===== src/rtl/axi_reg_slice.sv =====
// axi_reg_slice: five independent AXI channel slices (bypass, forward or skid buffer)

// axi_reg_slice_chan: one valid/ready channel stage, payload packed into a flat vector
module axi_reg_slice_chan #(
  parameter int W    = 8,
  parameter int MODE = 1
) (
  input  logic         i_clk,
  input  logic         i_rst_n,
  input  logic         i_valid,
  output logic         o_ready,
  input  logic [W-1:0] i_data,
  output logic         o_valid,
  input  logic         i_ready,
  output logic [W-1:0] o_data
);
  generate
    if (MODE == 0) begin : g_bypass
      logic w_unused;
      assign w_unused = i_clk ^ i_rst_n;
      assign o_valid  = i_valid;
      assign o_ready  = i_ready;
      assign o_data   = i_data;
    end else if (MODE == 2) begin : g_fwd
      logic         r_valid;
      logic [W-1:0] r_data;
      assign o_ready = ~r_valid | i_ready;
      assign o_valid = r_valid;
      assign o_data  = r_data;
      // valid flag reloads whenever the stage is empty or being drained
      always_ff @(posedge i_clk or negedge i_rst_n)
        if (!i_rst_n) r_valid <= 1'b0;
        else if (o_ready) r_valid <= i_valid;
      // payload captured on accepted beats only; not reset
      always_ff @(posedge i_clk)
        if (o_ready && i_valid) r_data <= i_data;
    end else begin : g_full
      localparam logic [1:0] EMPTY = 2'd0;
      localparam logic [1:0] ONE   = 2'd1;
      localparam logic [1:0] TWO   = 2'd2;
      logic [1:0]   r_state, w_next;
      logic         r_ready, r_valid, w_push, w_pop;
      logic [W-1:0] r_data, r_skid;
      assign w_push  = i_valid & r_ready;
      assign w_pop   = r_valid & i_ready;
      assign o_ready = r_ready;
      assign o_valid = r_valid;
      assign o_data  = r_data;
      // occupancy transitions; TWO cannot push because ready is low there
      always_comb
        w_next = (r_state == EMPTY) ? (w_push ? ONE : EMPTY) :
                 (r_state == ONE)   ? ((w_push && !w_pop) ? TWO : (!w_push && w_pop) ? EMPTY : ONE) :
                 (w_pop ? ONE : TWO);
      // state plus registered ready/valid so neither handshake path is combinational
      always_ff @(posedge i_clk or negedge i_rst_n)
        if (!i_rst_n) begin
          r_state <= EMPTY;
          r_ready <= 1'b0;
          r_valid <= 1'b0;
        end else begin
          r_state <= w_next;
          r_ready <= (w_next != TWO);
          r_valid <= (w_next != EMPTY);
        end
      // main register takes the skid entry first, else the incoming beat; skid catches overflow
      always_ff @(posedge i_clk) begin
        if (r_state == TWO && w_pop) r_data <= r_skid;
        else if (w_push && (r_state == EMPTY || w_pop)) r_data <= i_data;
        if (w_push && r_state == ONE && !w_pop) r_skid <= i_data;
      end
    end
  endgenerate
endmodule

module axi_reg_slice #(
  parameter int ID_WIDTH   = 4,
  parameter int ADDR_WIDTH = 32,
  parameter int DATA_WIDTH = 32,
  parameter int AW_MODE    = 1,
  parameter int W_MODE     = 1,
  parameter int B_MODE     = 1,
  parameter int AR_MODE    = 1,
  parameter int R_MODE     = 1
) (
  input  logic                    ACLK,
  input  logic                    ARESETn,
  input  logic [ID_WIDTH-1:0]     S_AWID,
  input  logic [ADDR_WIDTH-1:0]   S_AWADDR,
  input  logic [7:0]              S_AWLEN,
  input  logic [2:0]              S_AWSIZE,
  input  logic [1:0]              S_AWBURST,
  input  logic [2:0]              S_AWPROT,
  input  logic                    S_AWVALID,
  output logic                    S_AWREADY,
  output logic [ID_WIDTH-1:0]     M_AWID,
  output logic [ADDR_WIDTH-1:0]   M_AWADDR,
  output logic [7:0]              M_AWLEN,
  output logic [2:0]              M_AWSIZE,
  output logic [1:0]              M_AWBURST,
  output logic [2:0]              M_AWPROT,
  output logic                    M_AWVALID,
  input  logic                    M_AWREADY,
  input  logic [ID_WIDTH-1:0]     S_WID,
  input  logic [DATA_WIDTH-1:0]   S_WDATA,
  input  logic [DATA_WIDTH/8-1:0] S_WSTRB,
  input  logic                    S_WLAST,
  input  logic                    S_WVALID,
  output logic                    S_WREADY,
  output logic [ID_WIDTH-1:0]     M_WID,
  output logic [DATA_WIDTH-1:0]   M_WDATA,
  output logic [DATA_WIDTH/8-1:0] M_WSTRB,
  output logic                    M_WLAST,
  output logic                    M_WVALID,
  input  logic                    M_WREADY,
  input  logic [ID_WIDTH-1:0]     M_BID,
  input  logic [1:0]              M_BRESP,
  input  logic                    M_BVALID,
  output logic                    M_BREADY,
  output logic [ID_WIDTH-1:0]     S_BID,
  output logic [1:0]              S_BRESP,
  output logic                    S_BVALID,
  input  logic                    S_BREADY,
  input  logic [ID_WIDTH-1:0]     S_ARID,
  input  logic [ADDR_WIDTH-1:0]   S_ARADDR,
  input  logic [7:0]              S_ARLEN,
  input  logic [2:0]              S_ARSIZE,
  input  logic [1:0]              S_ARBURST,
  input  logic [2:0]              S_ARPROT,
  input  logic                    S_ARVALID,
  output logic                    S_ARREADY,
  output logic [ID_WIDTH-1:0]     M_ARID,
  output logic [ADDR_WIDTH-1:0]   M_ARADDR,
  output logic [7:0]              M_ARLEN,
  output logic [2:0]              M_ARSIZE,
  output logic [1:0]              M_ARBURST,
  output logic [2:0]              M_ARPROT,
  output logic                    M_ARVALID,
  input  logic                    M_ARREADY,
  input  logic [ID_WIDTH-1:0]     M_RID,
  input  logic [DATA_WIDTH-1:0]   M_RDATA,
  input  logic [1:0]              M_RRESP,
  input  logic                    M_RLAST,
  input  logic                    M_RVALID,
  output logic                    M_RREADY,
  output logic [ID_WIDTH-1:0]     S_RID,
  output logic [DATA_WIDTH-1:0]   S_RDATA,
  output logic [1:0]              S_RRESP,
  output logic                    S_RLAST,
  output logic                    S_RVALID,
  input  logic                    S_RREADY
);
  localparam int AXW = ID_WIDTH + ADDR_WIDTH + 16;
  localparam int WW  = ID_WIDTH + DATA_WIDTH + DATA_WIDTH / 8 + 1;
  localparam int BW  = ID_WIDTH + 2;
  localparam int RW  = ID_WIDTH + DATA_WIDTH + 3;

  logic [AXW-1:0] w_aw_m, w_ar_m;
  logic [WW-1:0]  w_w_m;
  logic [BW-1:0]  w_b_s;
  logic [RW-1:0]  w_r_s;

  assign {M_AWID, M_AWADDR, M_AWLEN, M_AWSIZE, M_AWBURST, M_AWPROT} = w_aw_m;
  assign {M_WID, M_WDATA, M_WSTRB, M_WLAST}                         = w_w_m;
  assign {S_BID, S_BRESP}                                           = w_b_s;
  assign {M_ARID, M_ARADDR, M_ARLEN, M_ARSIZE, M_ARBURST, M_ARPROT} = w_ar_m;
  assign {S_RID, S_RDATA, S_RRESP, S_RLAST}                         = w_r_s;

  axi_reg_slice_chan #(.W(AXW), .MODE(AW_MODE)) u_aw (
    .i_clk(ACLK), .i_rst_n(ARESETn),
    .i_valid(S_AWVALID), .o_ready(S_AWREADY),
    .i_data({S_AWID, S_AWADDR, S_AWLEN, S_AWSIZE, S_AWBURST, S_AWPROT}),
    .o_valid(M_AWVALID), .i_ready(M_AWREADY), .o_data(w_aw_m)
  );

  axi_reg_slice_chan #(.W(WW), .MODE(W_MODE)) u_w (
    .i_clk(ACLK), .i_rst_n(ARESETn),
    .i_valid(S_WVALID), .o_ready(S_WREADY),
    .i_data({S_WID, S_WDATA, S_WSTRB, S_WLAST}),
    .o_valid(M_WVALID), .i_ready(M_WREADY), .o_data(w_w_m)
  );

  axi_reg_slice_chan #(.W(BW), .MODE(B_MODE)) u_b (
    .i_clk(ACLK), .i_rst_n(ARESETn),
    .i_valid(M_BVALID), .o_ready(M_BREADY),
    .i_data({M_BID, M_BRESP}),
    .o_valid(S_BVALID), .i_ready(S_BREADY), .o_data(w_b_s)
  );

  axi_reg_slice_chan #(.W(AXW), .MODE(AR_MODE)) u_ar (
    .i_clk(ACLK), .i_rst_n(ARESETn),
    .i_valid(S_ARVALID), .o_ready(S_ARREADY),
    .i_data({S_ARID, S_ARADDR, S_ARLEN, S_ARSIZE, S_ARBURST, S_ARPROT}),
    .o_valid(M_ARVALID), .i_ready(M_ARREADY), .o_data(w_ar_m)
  );

  axi_reg_slice_chan #(.W(RW), .MODE(R_MODE)) u_r (
    .i_clk(ACLK), .i_rst_n(ARESETn),
    .i_valid(M_RVALID), .o_ready(M_RREADY),
    .i_data({M_RID, M_RDATA, M_RRESP, M_RLAST}),
    .o_valid(S_RVALID), .i_ready(S_RREADY), .o_data(w_r_s)
  );
endmodule


===== config.mk =====
export PLATFORM = asap7
export DESIGN_NAME = axi_reg_slice
export DESIGN_NICKNAME = d
export VERILOG_FILES = /design/src/rtl/axi_reg_slice.sv
export SDC_FILE = /design/constraint.sdc
export NUM_CORES = 1
export LEC_CHECK = 0
export BUFFER_PORTS_ARGS = -buffer_cell BUFx4_ASAP7_75t_R
export CELL_PAD_IN_SITES_DETAIL_PLACEMENT = 1
export CELL_PAD_IN_SITES_GLOBAL_PLACEMENT = 1
export CORE_MARGIN = 1
export CORE_UTILIZATION = 40
export CORNER = TC
export DETAILED_ROUTE_END_ITERATION = 8
export PLACE_DENSITY = 0.8
export REMOVE_ABC_BUFFERS = 1
export SETUP_SLACK_MARGIN = 10.0
export SYNTH_ARGS = -nofsm -noshare
export SYNTH_HDL_FRONTEND = slang
export SYNTH_SLANG_ARGS = --single-unit
export TNS_END_PERCENT = 1

===== constraint.sdc =====
# times in ps, capacitances in fF
create_clock -name ACLK -period 250 [get_ports ACLK]
set_clock_uncertainty 5 [all_clocks]
set_input_delay 12.5 -clock ACLK [delete_from_list [all_inputs] [get_ports ACLK]]
set_output_delay 12.5 -clock ACLK [all_outputs]
set_load 2 [all_outputs]

==> impl_metrics.tcl, run 1 <==
set metrics [dict create \
    ant_nets 0 \
    port_buffers 401 \
    netlist_area_um2 282 \
    cp_max_fo 22 \
    dr.pass1.iters 4 \
    p_total_mw 11.5 \
    p_switching_mw 4.19 \
    viasPerCell 7.70 \
    hp-class "input port to flop" \
    wl_m4_mm 1.06 \
    critPathLaunchType "flop" \
    drc 0 \
    wl_m2_mm 3.19 \
    synth.distinct_cells 31 \
    initialDrtViolationCount 644 \
    tritoncts "built" \
    setup_viol 90 \
    diodes 0 \
    p_int_mw 7.36 \
    clkSinkCount 400 \
    num_vias 27000 \
    cts_buffers 23 \
    p_clk_share_pct 12.4 \
    grt_setup_unrepaired "true" \
    worst_pin_slew_ps 103 \
    status "finished with violations" \
    hpwl_mm 5.31 \
    die_area_um2 816 \
    place_area_um2 326 \
    swShare_pct 36.3 \
    path_clk_slew_ps 16 \
    dr_wl_m3_mm 5.16 \
    setup_slack_ps -10.9 \
    postLayoutCellArea_um2 390 \
    area_growth_pct 38.1 \
    worstPathArrival_ps 334 \
    wl_mm 9.71 \
    violations "setup timing" \
    clk_latency_ps 99 \
    yosysWarnings 1 \
    cap_violations 0 \
    grt_max_degree 53 \
    gp_congestion 0.562 \
    cts_root_buffer "BUFx8" \
    postSynthCellCount 2249 \
    rows 98 \
    fin_crit_sh_pct 104 \
    peakVddDrop_uv 9480 \
    power_frac_comb_pct 52.0 \
    power-per-cell-area_nw_per_um2 29600 \
    grt_pass1_wl_mm 14.3 \
    die_x_um 28.6 \
    gr-usage-all-layers_pct 13.2 \
    grt.overflow.total 0 \
    core_area_um2 702 \
    wl_per_cell_um 2.76 \
    layout-drive-gt1-share_pct 48.4 \
    start_util_pct 40.2 \
    critPathCaptureType "flop" \
    fin_cells 3511 \
    seq_area_frac_synth_pct 41.9 \
    max_freq_mhz 3830 \
    crit_required_ps 323 \
    slew_violations 0 \
    htree_levels 1 \
    p_leak_nw 352 \
    placed_cells 2808 \
    ios 402 \
    crit_type "flop to flop" \
    avgSynthCellArea_um2 0.126 \
    regToRegSetupSlack_ps -11 \
    nets 3452 \
    period_needed_ps 261 \
    top_layer_used "M5" \
    synth_seq_cells 400 \
    worst_slew_margin_rel_pct 67.8 \
    grt_pass1_vias 25700 \
    clk_path_buf_depth 3 \
    die_h_um 28.6 \
    finalHoldViolCount 0 \
    p_seq_share_pct 35.6 \
]
==> registers in the layout, indices dropped and copies added (netlist names), 2 cells and up <==
name	cells
u_ar.g_full.r_skid	52
u_ar.g_full.r_state	2
u_ar.o_data	52
u_aw.g_full.r_skid	52
u_aw.g_full.r_state	2
u_aw.o_data	52
u_b.g_full.r_skid	6
u_b.g_full.r_state	2
u_b.o_data	6
u_r.g_full.r_skid	39
u_r.g_full.r_state	2
u_r.o_data	39
u_w.g_full.r_skid	41
u_w.g_full.r_state	2
u_w.o_data	41
==> path summary, 6_finish.rpt <==
kind,from,to,cells after the start
min in group asynchronous,ARESETn,u_r.g_full.r_state[1],6
max in group asynchronous,ARESETn,u_aw.g_full.r_state[1],6
worst min-delay path,S_AWBURST[1],u_aw.g_full.r_skid[4],6
worst max-delay path,u_w.g_full.r_state[0],u_w.o_data[28],5
worst min register to register,u_aw.g_full.r_skid[1],u_aw.g_full.r_skid[1],1
worst max register to register,u_w.g_full.r_state[0],u_w.o_data[28],5
==> final cells by class <==
cell class	instances	area, um^2
clock buffers	36	8.82
clock inverters	4	0.583
fillers	5017	311
inverters	415	18.4
multi-input cells	1202	126
flip-flops and latches	400	118
well taps	246	7.17
tie cells	20	0.875
repair buffers	1188	110
==> layer usage <==
metal	track usage, %	up-vias
M7	0	-
M6	0	0
M5	2.71	0
M4	2.95	334
M3	29.4	2133
M2	28.8	14700
M1	-	9867
==> Yosys cell counts <==
master | count | area [um^2]
OR2x2 | 3 | 0.262
INVx1 | 404 | 17.7
BUFx2 | 189 | 13.8
AND5x1 | 86 | 10.0
AOI22x1 | 5 | 0.729
OR4x2 | 2 | 0.233
OR4x1 | 5 | 0.510
BUFx6f | 12 | 1.75
AND2x2 | 5 | 0.437
OA211x2 | 190 | 22.2
OR3x1 | 1 | 0.0875
DFFHQNx1 | 380 | 111
BUFx4f | 15 | 1.75
AO21x1 | 251 | 22.0
NAND3x1 | 1 | 0.160
AND3x1 | 193 | 16.9
DFFASRHQNx1 | 20 | 7.58
AO31x2 | 2 | 0.467
AND4x1 | 2 | 0.204
OAI21x1 | 9 | 1.05
AO21x2 | 10 | 1.02
BUFx3 | 6 | 0.525
INVx4 | 2 | 0.175
OR5x1 | 102 | 11.9
OA21x2 | 113 | 11.5
INVx2 | 9 | 0.525
AOI21x1 | 204 | 23.8
BUFx12f | 10 | 2.62
NAND2x1 | 13 | 1.14
AO221x1 | 4 | 0.583
TIEHIx1 | 1 | 0.0437
==> metrics by stage <==
step                util (%)  setup TNS, ps  worst slack, ps  hold WS, ps
global placement        46.5           -179            -11.5         20.9
floorplan                  -        -117114             -451        -13.7
detailed placement      46.5           -424            -12.4         21.0
CTS                     54.7          -20.3            -2.32        -38.5
global route            55.6          -1524            -17.6        0.194
finish                  55.6           -292            -10.9        0.640
==> cells by family (layout without fill, tap and decap cells) <==
family / Yosys count / after routing / share of synthesized area, %
AOI/OAI and AO/OA: 788 / 788 / 29.5
buffers and inverters: 647 / 1643 / 13.7
and+or+nand+nor: 413 / 414 / 14.8
DFF: 400 / 400 / 41.9
other: 1 / 20 / 0.0155
==> repair_timing <==
action,4_1_cts,5_1_grt
hold buffers,577,52
setup endpoints to repair,280,334
pin swaps,67,97
setup buffers,12,4
resized for setup,83,34
hold endpoints to repair,420,38
cloned,16,2
==> critical path: stages, from the launching register on <==
cell and delay (ps):
DFFASRHQNx1 80, BUFx6f 37, AOI22x1 30, BUFx6f 33, OA211x2 32, AO21x1 21
==> power by group through the flow <==
stage | sequential, mW | combinational [mW] | clock, mW
finish | 4.12 | 6.00 | 1.43
global route | 4.15 | 6.20 | 1.48
CTS | 4.09 | 5.76 | 1.43
detailed placement | 4.16 | 5.33 | 0
global placement | 4.14 | 5.24 | 0
floorplan | 4.20 | 3.34 | 0
==> placed cells by master, fill, tap and decap left out, types with 3 or more instances in the layout <==
cell type    Yosys  final
AND5x1          86     86
BUFx10           0     11
DFFHQNx1       380    380
AO21x2          10     10
OA21x2         113    113
BUFx8            0      4
AO221x1          4      4
BUFx12f         10     19
OR2x2            3      3
AND3x1         193    189
OA211x2        190    190
BUFx3            6     55
BUFx16f          0     22
OR5x1          102    102
AOI22x1          5      5
BUFx6f          12     67
BUFx2          189    634
BUFx4f          15     13
BUFx4            0    397
AND2x2           5      5
TIEHIx1          1     20
OR4x1            5      6
AOI21x1        204    204
DFFASRHQNx1     20     20
INVx2            9     12
NAND2x2          0      7
NAND2x1         13      6
INVx1          404    401
OAI21x1          9      9
AO21x1         251    251
(Power assumes the default switching activity.)
==> run 2, diff against run 1 <==
--- a/config.mk
+++ b/config.mk
@@ -6,13 +6,14 @@
 export NUM_CORES = 1
 export LEC_CHECK = 0
 export BUFFER_PORTS_ARGS = -buffer_cell BUFx4_ASAP7_75t_R
+export CAP_MARGIN = 20
 export CELL_PAD_IN_SITES_DETAIL_PLACEMENT = 1
 export CELL_PAD_IN_SITES_GLOBAL_PLACEMENT = 1
 export CORE_MARGIN = 1
-export CORE_UTILIZATION = 40
+export CORE_UTILIZATION = 39
 export CORNER = TC
 export DETAILED_ROUTE_END_ITERATION = 8
-export PLACE_DENSITY = 0.8
+export PLACE_DENSITY = 0.79
 export REMOVE_ABC_BUFFERS = 1
 export SETUP_SLACK_MARGIN = 10.0
 export SYNTH_ARGS = -nofsm -noshare
==> impl_metrics.tcl, run 2 (synthesized netlist as in run 1, its figures left out) <==
set metrics [dict create \
    area_growth_pct 41.4 \
    r2r-end "u_ar.o_data[43]" \
    cts_buffers 24 \
    clk_latency_ps 99 \
    r2r_cells 6 \
    htree_levels 1 \
    peakVddDrop_uv 12500 \
    reg2reg_from "u_ar.g_full.r_state[1]" \
    worst_pin_slew_ps 109 \
    final_cell_mix "692 x BUFx2, 397 x INVx1, 397 x BUFx4, 380 x DFFHQNx1, 251 x AO21x1" \
    wl_m2_mm 3.36 \
    hold_path_end "u_r.o_data[13]" \
    postLayoutCellArea_um2 399 \
    grt_max_degree 55 \
    hold_depth 5 \
    power-per-cell-area_nw_per_um2 29800 \
    critPathLaunchType "flop" \
    setup_slack_ps -16.6 \
    nets 3543 \
    grt_setup_unrepaired "true" \
    grt_pass1_vias 25400 \
    critPathLaunch "u_ar.g_full.r_state[1]" \
    gp_congestion 0.574 \
    fin_util_pct 55.7 \
    finalHoldViolCount 0 \
    wl_per_cell_um 2.86 \
    die_h_um 28.9 \
    wl_mm 10.3 \
    wl_m4_mm 1.10 \
    regToRegSetupSlack_ps -17 \
    path_clk_slew_ps 19 \
    ios 402 \
    hpwl_mm 5.32 \
    crit_type "flop to flop" \
    gr-usage-all-layers_pct 12.6 \
    num_vias 27800 \
    clk_path_buf_depth 3 \
    tritoncts "built" \
    layout-drive-gt1-share_pct 49.8 \
    core_area_um2 717 \
    cp_max_fo 7 \
    viasPerCell 7.70 \
    cts_root_buffer "BUFx8" \
    worstPathArrival_ps 350 \
    dr.pass1.iters 4 \
    slew_violations 0 \
    min_from "S_RREADY" \
    die_area_um2 836 \
    grt_pass1_wl_mm 13.9 \
    place_area_um2 326 \
    violations "setup timing" \
    diodes 0 \
    worst_slew_margin_rel_pct 65.8 \
    critPathCaptureType "flop" \
    period_needed_ps 267 \
    status "finished with violations" \
    drc 0 \
    clkSinkCount 400 \
    fin_crit_sh_pct 107 \
    rows 99 \
    cap_violations 0 \
    start_util_pct 39.4 \
    port_buffers 401 \
    crit_required_ps 333 \
    final_common_cell "BUFx2" \
    dr_wl_m3_mm 5.51 \
    ant_nets 0 \
    hp-class "input port to flop" \
    setup_viol 160 \
    initialDrtViolationCount 555 \
    die_x_um 28.9 \
    grt.overflow.total 0 \
    p_leak_nw 364 \
    detailedPlace.worstSlack_ps -11.4 \
    max_freq_mhz 3750 \
]
[run 2: cell types whose count changed in the layout (fill, tap and decap cells not counted), sizes merged]
cell and delta:
BUF +94
[run 2: where the power goes]
part | switching, mW | internal (mW) | total [mW] | leakage (nW)
logic | 3.08 | 3.09 | 6.17 | 257
clock network | 0.727 | 0.881 | 1.61 | 16.8
registers | 0.504 | 3.63 | 4.13 | 90.4
total | 4.31 | 7.60 | 11.9 | 364
[run 2: layout make-up]
| class | count | area, um^2 |
|---|---|---|
| clock inverters | 4 | 0.700 |
| multi-input cells | 1202 | 126 |
| flip-flops and latches | 400 | 118 |
| inverters | 415 | 18.5 |
| tie cells | 20 | 0.875 |
| fillers | 5110 | 318 |
| clock buffers | 40 | 10.4 |
| repair buffers | 1278 | 118 |
| well taps | 248 | 7.23 |
[run 2: metrics by stage]
| stage | hold WS [ps] | std cells | setup TNS (ps) | total power [mW] |
|---|---|---|---|---|
| 3_5_place_dp | 20.6 | 2808 | -260 | 9.47 |
| 2_1_floorplan | -13.7 | 2036 | -117114 | 7.54 |
| 3_3_place_gp | 21.3 | 2808 | -153 | 9.37 |
| 6_report | 4.90 | 3607 | -917 | 11.9 |
| 4_1_cts | -42.1 | 3441 | -9.18 | 11.3 |
| 5_1_grt | 0.267 | 3607 | -2077 | 12.2 |
[run 2: per-layer routing]
metal	global-route usage (%)	vias up	share of wire [%]
M3	28.1	2262	53
M4	3.27	356	11
M7	0	-	0
M5	2.63	0	3.6
M1	-	10100	-
M6	0	0	0
M2	26.7	15100	32
[run 2: how the worst max path moves through the flow]
stage                        endpoint  slack, ps  cells after the start
2_1_floorplan         u_aw.o_data[51]       -451                      4
3_3_place_gp   u_ar.g_full.r_skid[51]        -12                      6
3_5_place_dp   u_ar.g_full.r_skid[51]        -11                      6
4_1_cts        u_aw.g_full.r_skid[51]         -2                      5
5_1_grt               u_ar.o_data[43]        -19                      6
6_report              u_ar.o_data[43]        -17                      6
[run 2: repair_timing]
action,in CTS,in global routing
hold buffers,574,116
setup buffers,10,22
pin swaps,89,70
hold endpoints to repair,420,89
setup endpoints to repair,290,341
gates resized for setup,65,79
gates cloned,5,28
[run 2: worst max-delay path: stages (launching register included)]
cell         delay [ps]
DFFASRHQNx1          74
INVx4                13
OR4x2                65
OAI21x1              21
BUFx6f               25
BUFx3                32
AOI21x1              20
==> run 3, diff against run 2 <==
--- a/config.mk
+++ b/config.mk
@@ -14,6 +14,7 @@
 export CORNER = TC
 export DETAILED_ROUTE_END_ITERATION = 8
 export PLACE_DENSITY = 0.79
+export RECOVER_POWER = 50
 export REMOVE_ABC_BUFFERS = 1
 export SETUP_SLACK_MARGIN = 10.0
 export SYNTH_ARGS = -nofsm -noshare
==> impl_metrics.tcl, run 3 (synthesized netlist as in run 1, its figures left out) <==
set metrics [dict create \
    min_from "S_RREADY" \
    grt.overflow.total 0 \
    port_buffers 401 \
    holdWs_ps 4.90 \
    path_delay_family "flip-flops" \
    worstPathArrival_ps 350 \
    place_area_um2 326 \
    wl_m2_mm 3.36 \
    grt_pass1_vias 25400 \
    crit_chain "INVx4 > OR4x2 > OAI21x1 > BUFx6f > BUFx3 > AOI21x1" \
    r2r_cells 6 \
    die_h_um 28.9 \
    wl_per_cell_um 2.86 \
    layout-drive-gt1-share_pct 49.8 \
    dr_wl_m3_mm 5.51 \
    grt_max_degree 55 \
    hpwl_mm 5.32 \
    cts_root_buffer "BUFx8" \
    htree_levels 1 \
    reg2reg_from "u_ar.g_full.r_state[1]" \
    nets 3543 \
    critPathLaunch "u_ar.g_full.r_state[1]" \
    grt_setup_unrepaired "true" \
    hold_path_end "u_r.o_data[13]" \
    hp-class "input port to flop" \
    cp_max_fo 7 \
    p_leak_nw 364 \
    path_clk_slew_ps 19 \
    ios 402 \
    tritoncts "built" \
    finalHoldViolCount 0 \
    clk_latency_ps 99 \
    violations "setup timing" \
    diodes 0 \
    final_cell_mix "692 x BUFx2, 397 x INVx1, 397 x BUFx4, 380 x DFFHQNx1, 251 x AO21x1" \
    clkSinkCount 400 \
    cts_buffers 24 \
    die_area_um2 836 \
    r2r-end "u_ar.o_data[43]" \
    cp_slowest_cell "DFFASRHQNx1" \
    gr-usage-all-layers_pct 12.6 \
    crit_type "flop to flop" \
    fin_crit_sh_pct 107 \
    ant_nets 0 \
    peakVddDrop_uv 12500 \
    area_growth_pct 41.4 \
    critPathCaptureType "flop" \
    start_util_pct 39.4 \
    rows 99 \
    worst_slew_margin_rel_pct 65.8 \
    fillers 5109 \
    hold_depth 5 \
    status "finished with violations" \
    crit_required_ps 333 \
    final_common_cell "BUFx2" \
    gp_congestion 0.574 \
    critPathMaxStageDelay_ps 74 \
    wl_m4_mm 1.10 \
    critPathLaunchType "flop" \
    grt_pass1_wl_mm 13.9 \
    final-seq-area_um2 118 \
    setup_slack_ps -16.6 \
    core_area_um2 717 \
    num_vias 27800 \
    die_x_um 28.9 \
    cap_violations 0 \
    wl_mm 10.3 \
    slew_violations 0 \
    viasPerCell 7.70 \
    clk_path_buf_depth 3 \
    max_freq_mhz 3750 \
    initialDrtViolationCount 551 \
    drc 0 \
    detailedPlace.worstSlack_ps -11.4 \
    period_needed_ps 267 \
    multi_input_area_um2 126 \
    power-per-cell-area_nw_per_um2 29800 \
    postLayoutCellArea_um2 399 \
    dr.pass1.iters 4 \
    regToRegSetupSlack_ps -17 \
    worst-path-buf-inv 3 \
    top_layer_used "M5" \
    worst_pin_slew_ps 109 \
    setup_viol 161 \
]
[run 3: cell count changes in the layout (fill, tap and decap cells not counted)]
cell,delta
NAND2x1,+1
NAND2x2,-1
[run 3: timing repair]
action                                 in CTS  in global routing
pin swaps                                  89                 70
resized for setup                          65                 79
endpoints found under the hold margin     420                 89
setup buffers                              10                 22
setup endpoints to repair                 290                341
hold buffers                              574                116
cloned                                      5                 28
[run 3: per-stage QoR]
step	power, mW	TNS (ps)	utilization, %	std cells
after floorplan	7.54	-117114	-	2036
after global placement	9.37	-153	45.4	2808
after detailed placement	9.47	-260	45.4	2808
after CTS	11.3	-9.18	53.3	3441
after global routing	12.2	-2086	55.7	3607
final	11.9	-918	55.7	3607
[run 3: worst max path at each step]
| stage | end | slack [ps] | cells past startpoint |
|---|---|---|---|
| finish | u_ar.o_data[43] | -17 | 6 |
| global route | u_ar.o_data[43] | -19 | 6 |
| CTS | u_aw.g_full.r_skid[51] | -2 | 5 |
| detailed placement | u_ar.g_full.r_skid[51] | -11 | 6 |
| global placement | u_ar.g_full.r_skid[51] | -12 | 6 |
| floorplan | u_aw.o_data[51] | -451 | 4 |
[run 3: routing by layer]
metal	GRT usage, %	vias up
M7	0	-
M6	0	0
M5	2.63	0
M4	3.27	358
M3	28.1	2259
M2	26.7	15100
M1	-	10100
[run 3: area by class of cell]
class / count / share of cell area (%)
tie: 20 / 0.219
inverter: 415 / 4.63
timing repair buffer: 1278 / 29.5
multi-input combinational: 1202 / 31.4
clock inverter: 4 / 0.175
tap: 248 / 1.81
clock buffer: 40 / 2.61
sequential: 400 / 29.6
[run 3: report_power, final]
part	switching, mW	internal [mW]
Clock	0.727	0.881
Sequential	0.504	3.63
Combinational	3.08	3.09
Total	4.31	7.60
[run 3: worst register-to-register path, stage delays in order (launching register included)]
cell and delay (ps):
DFFASRHQNx1 74, INVx4 13, OR4x2 66, OAI21x1 23, BUFx6f 26, BUFx3 32
AOI21x1 21
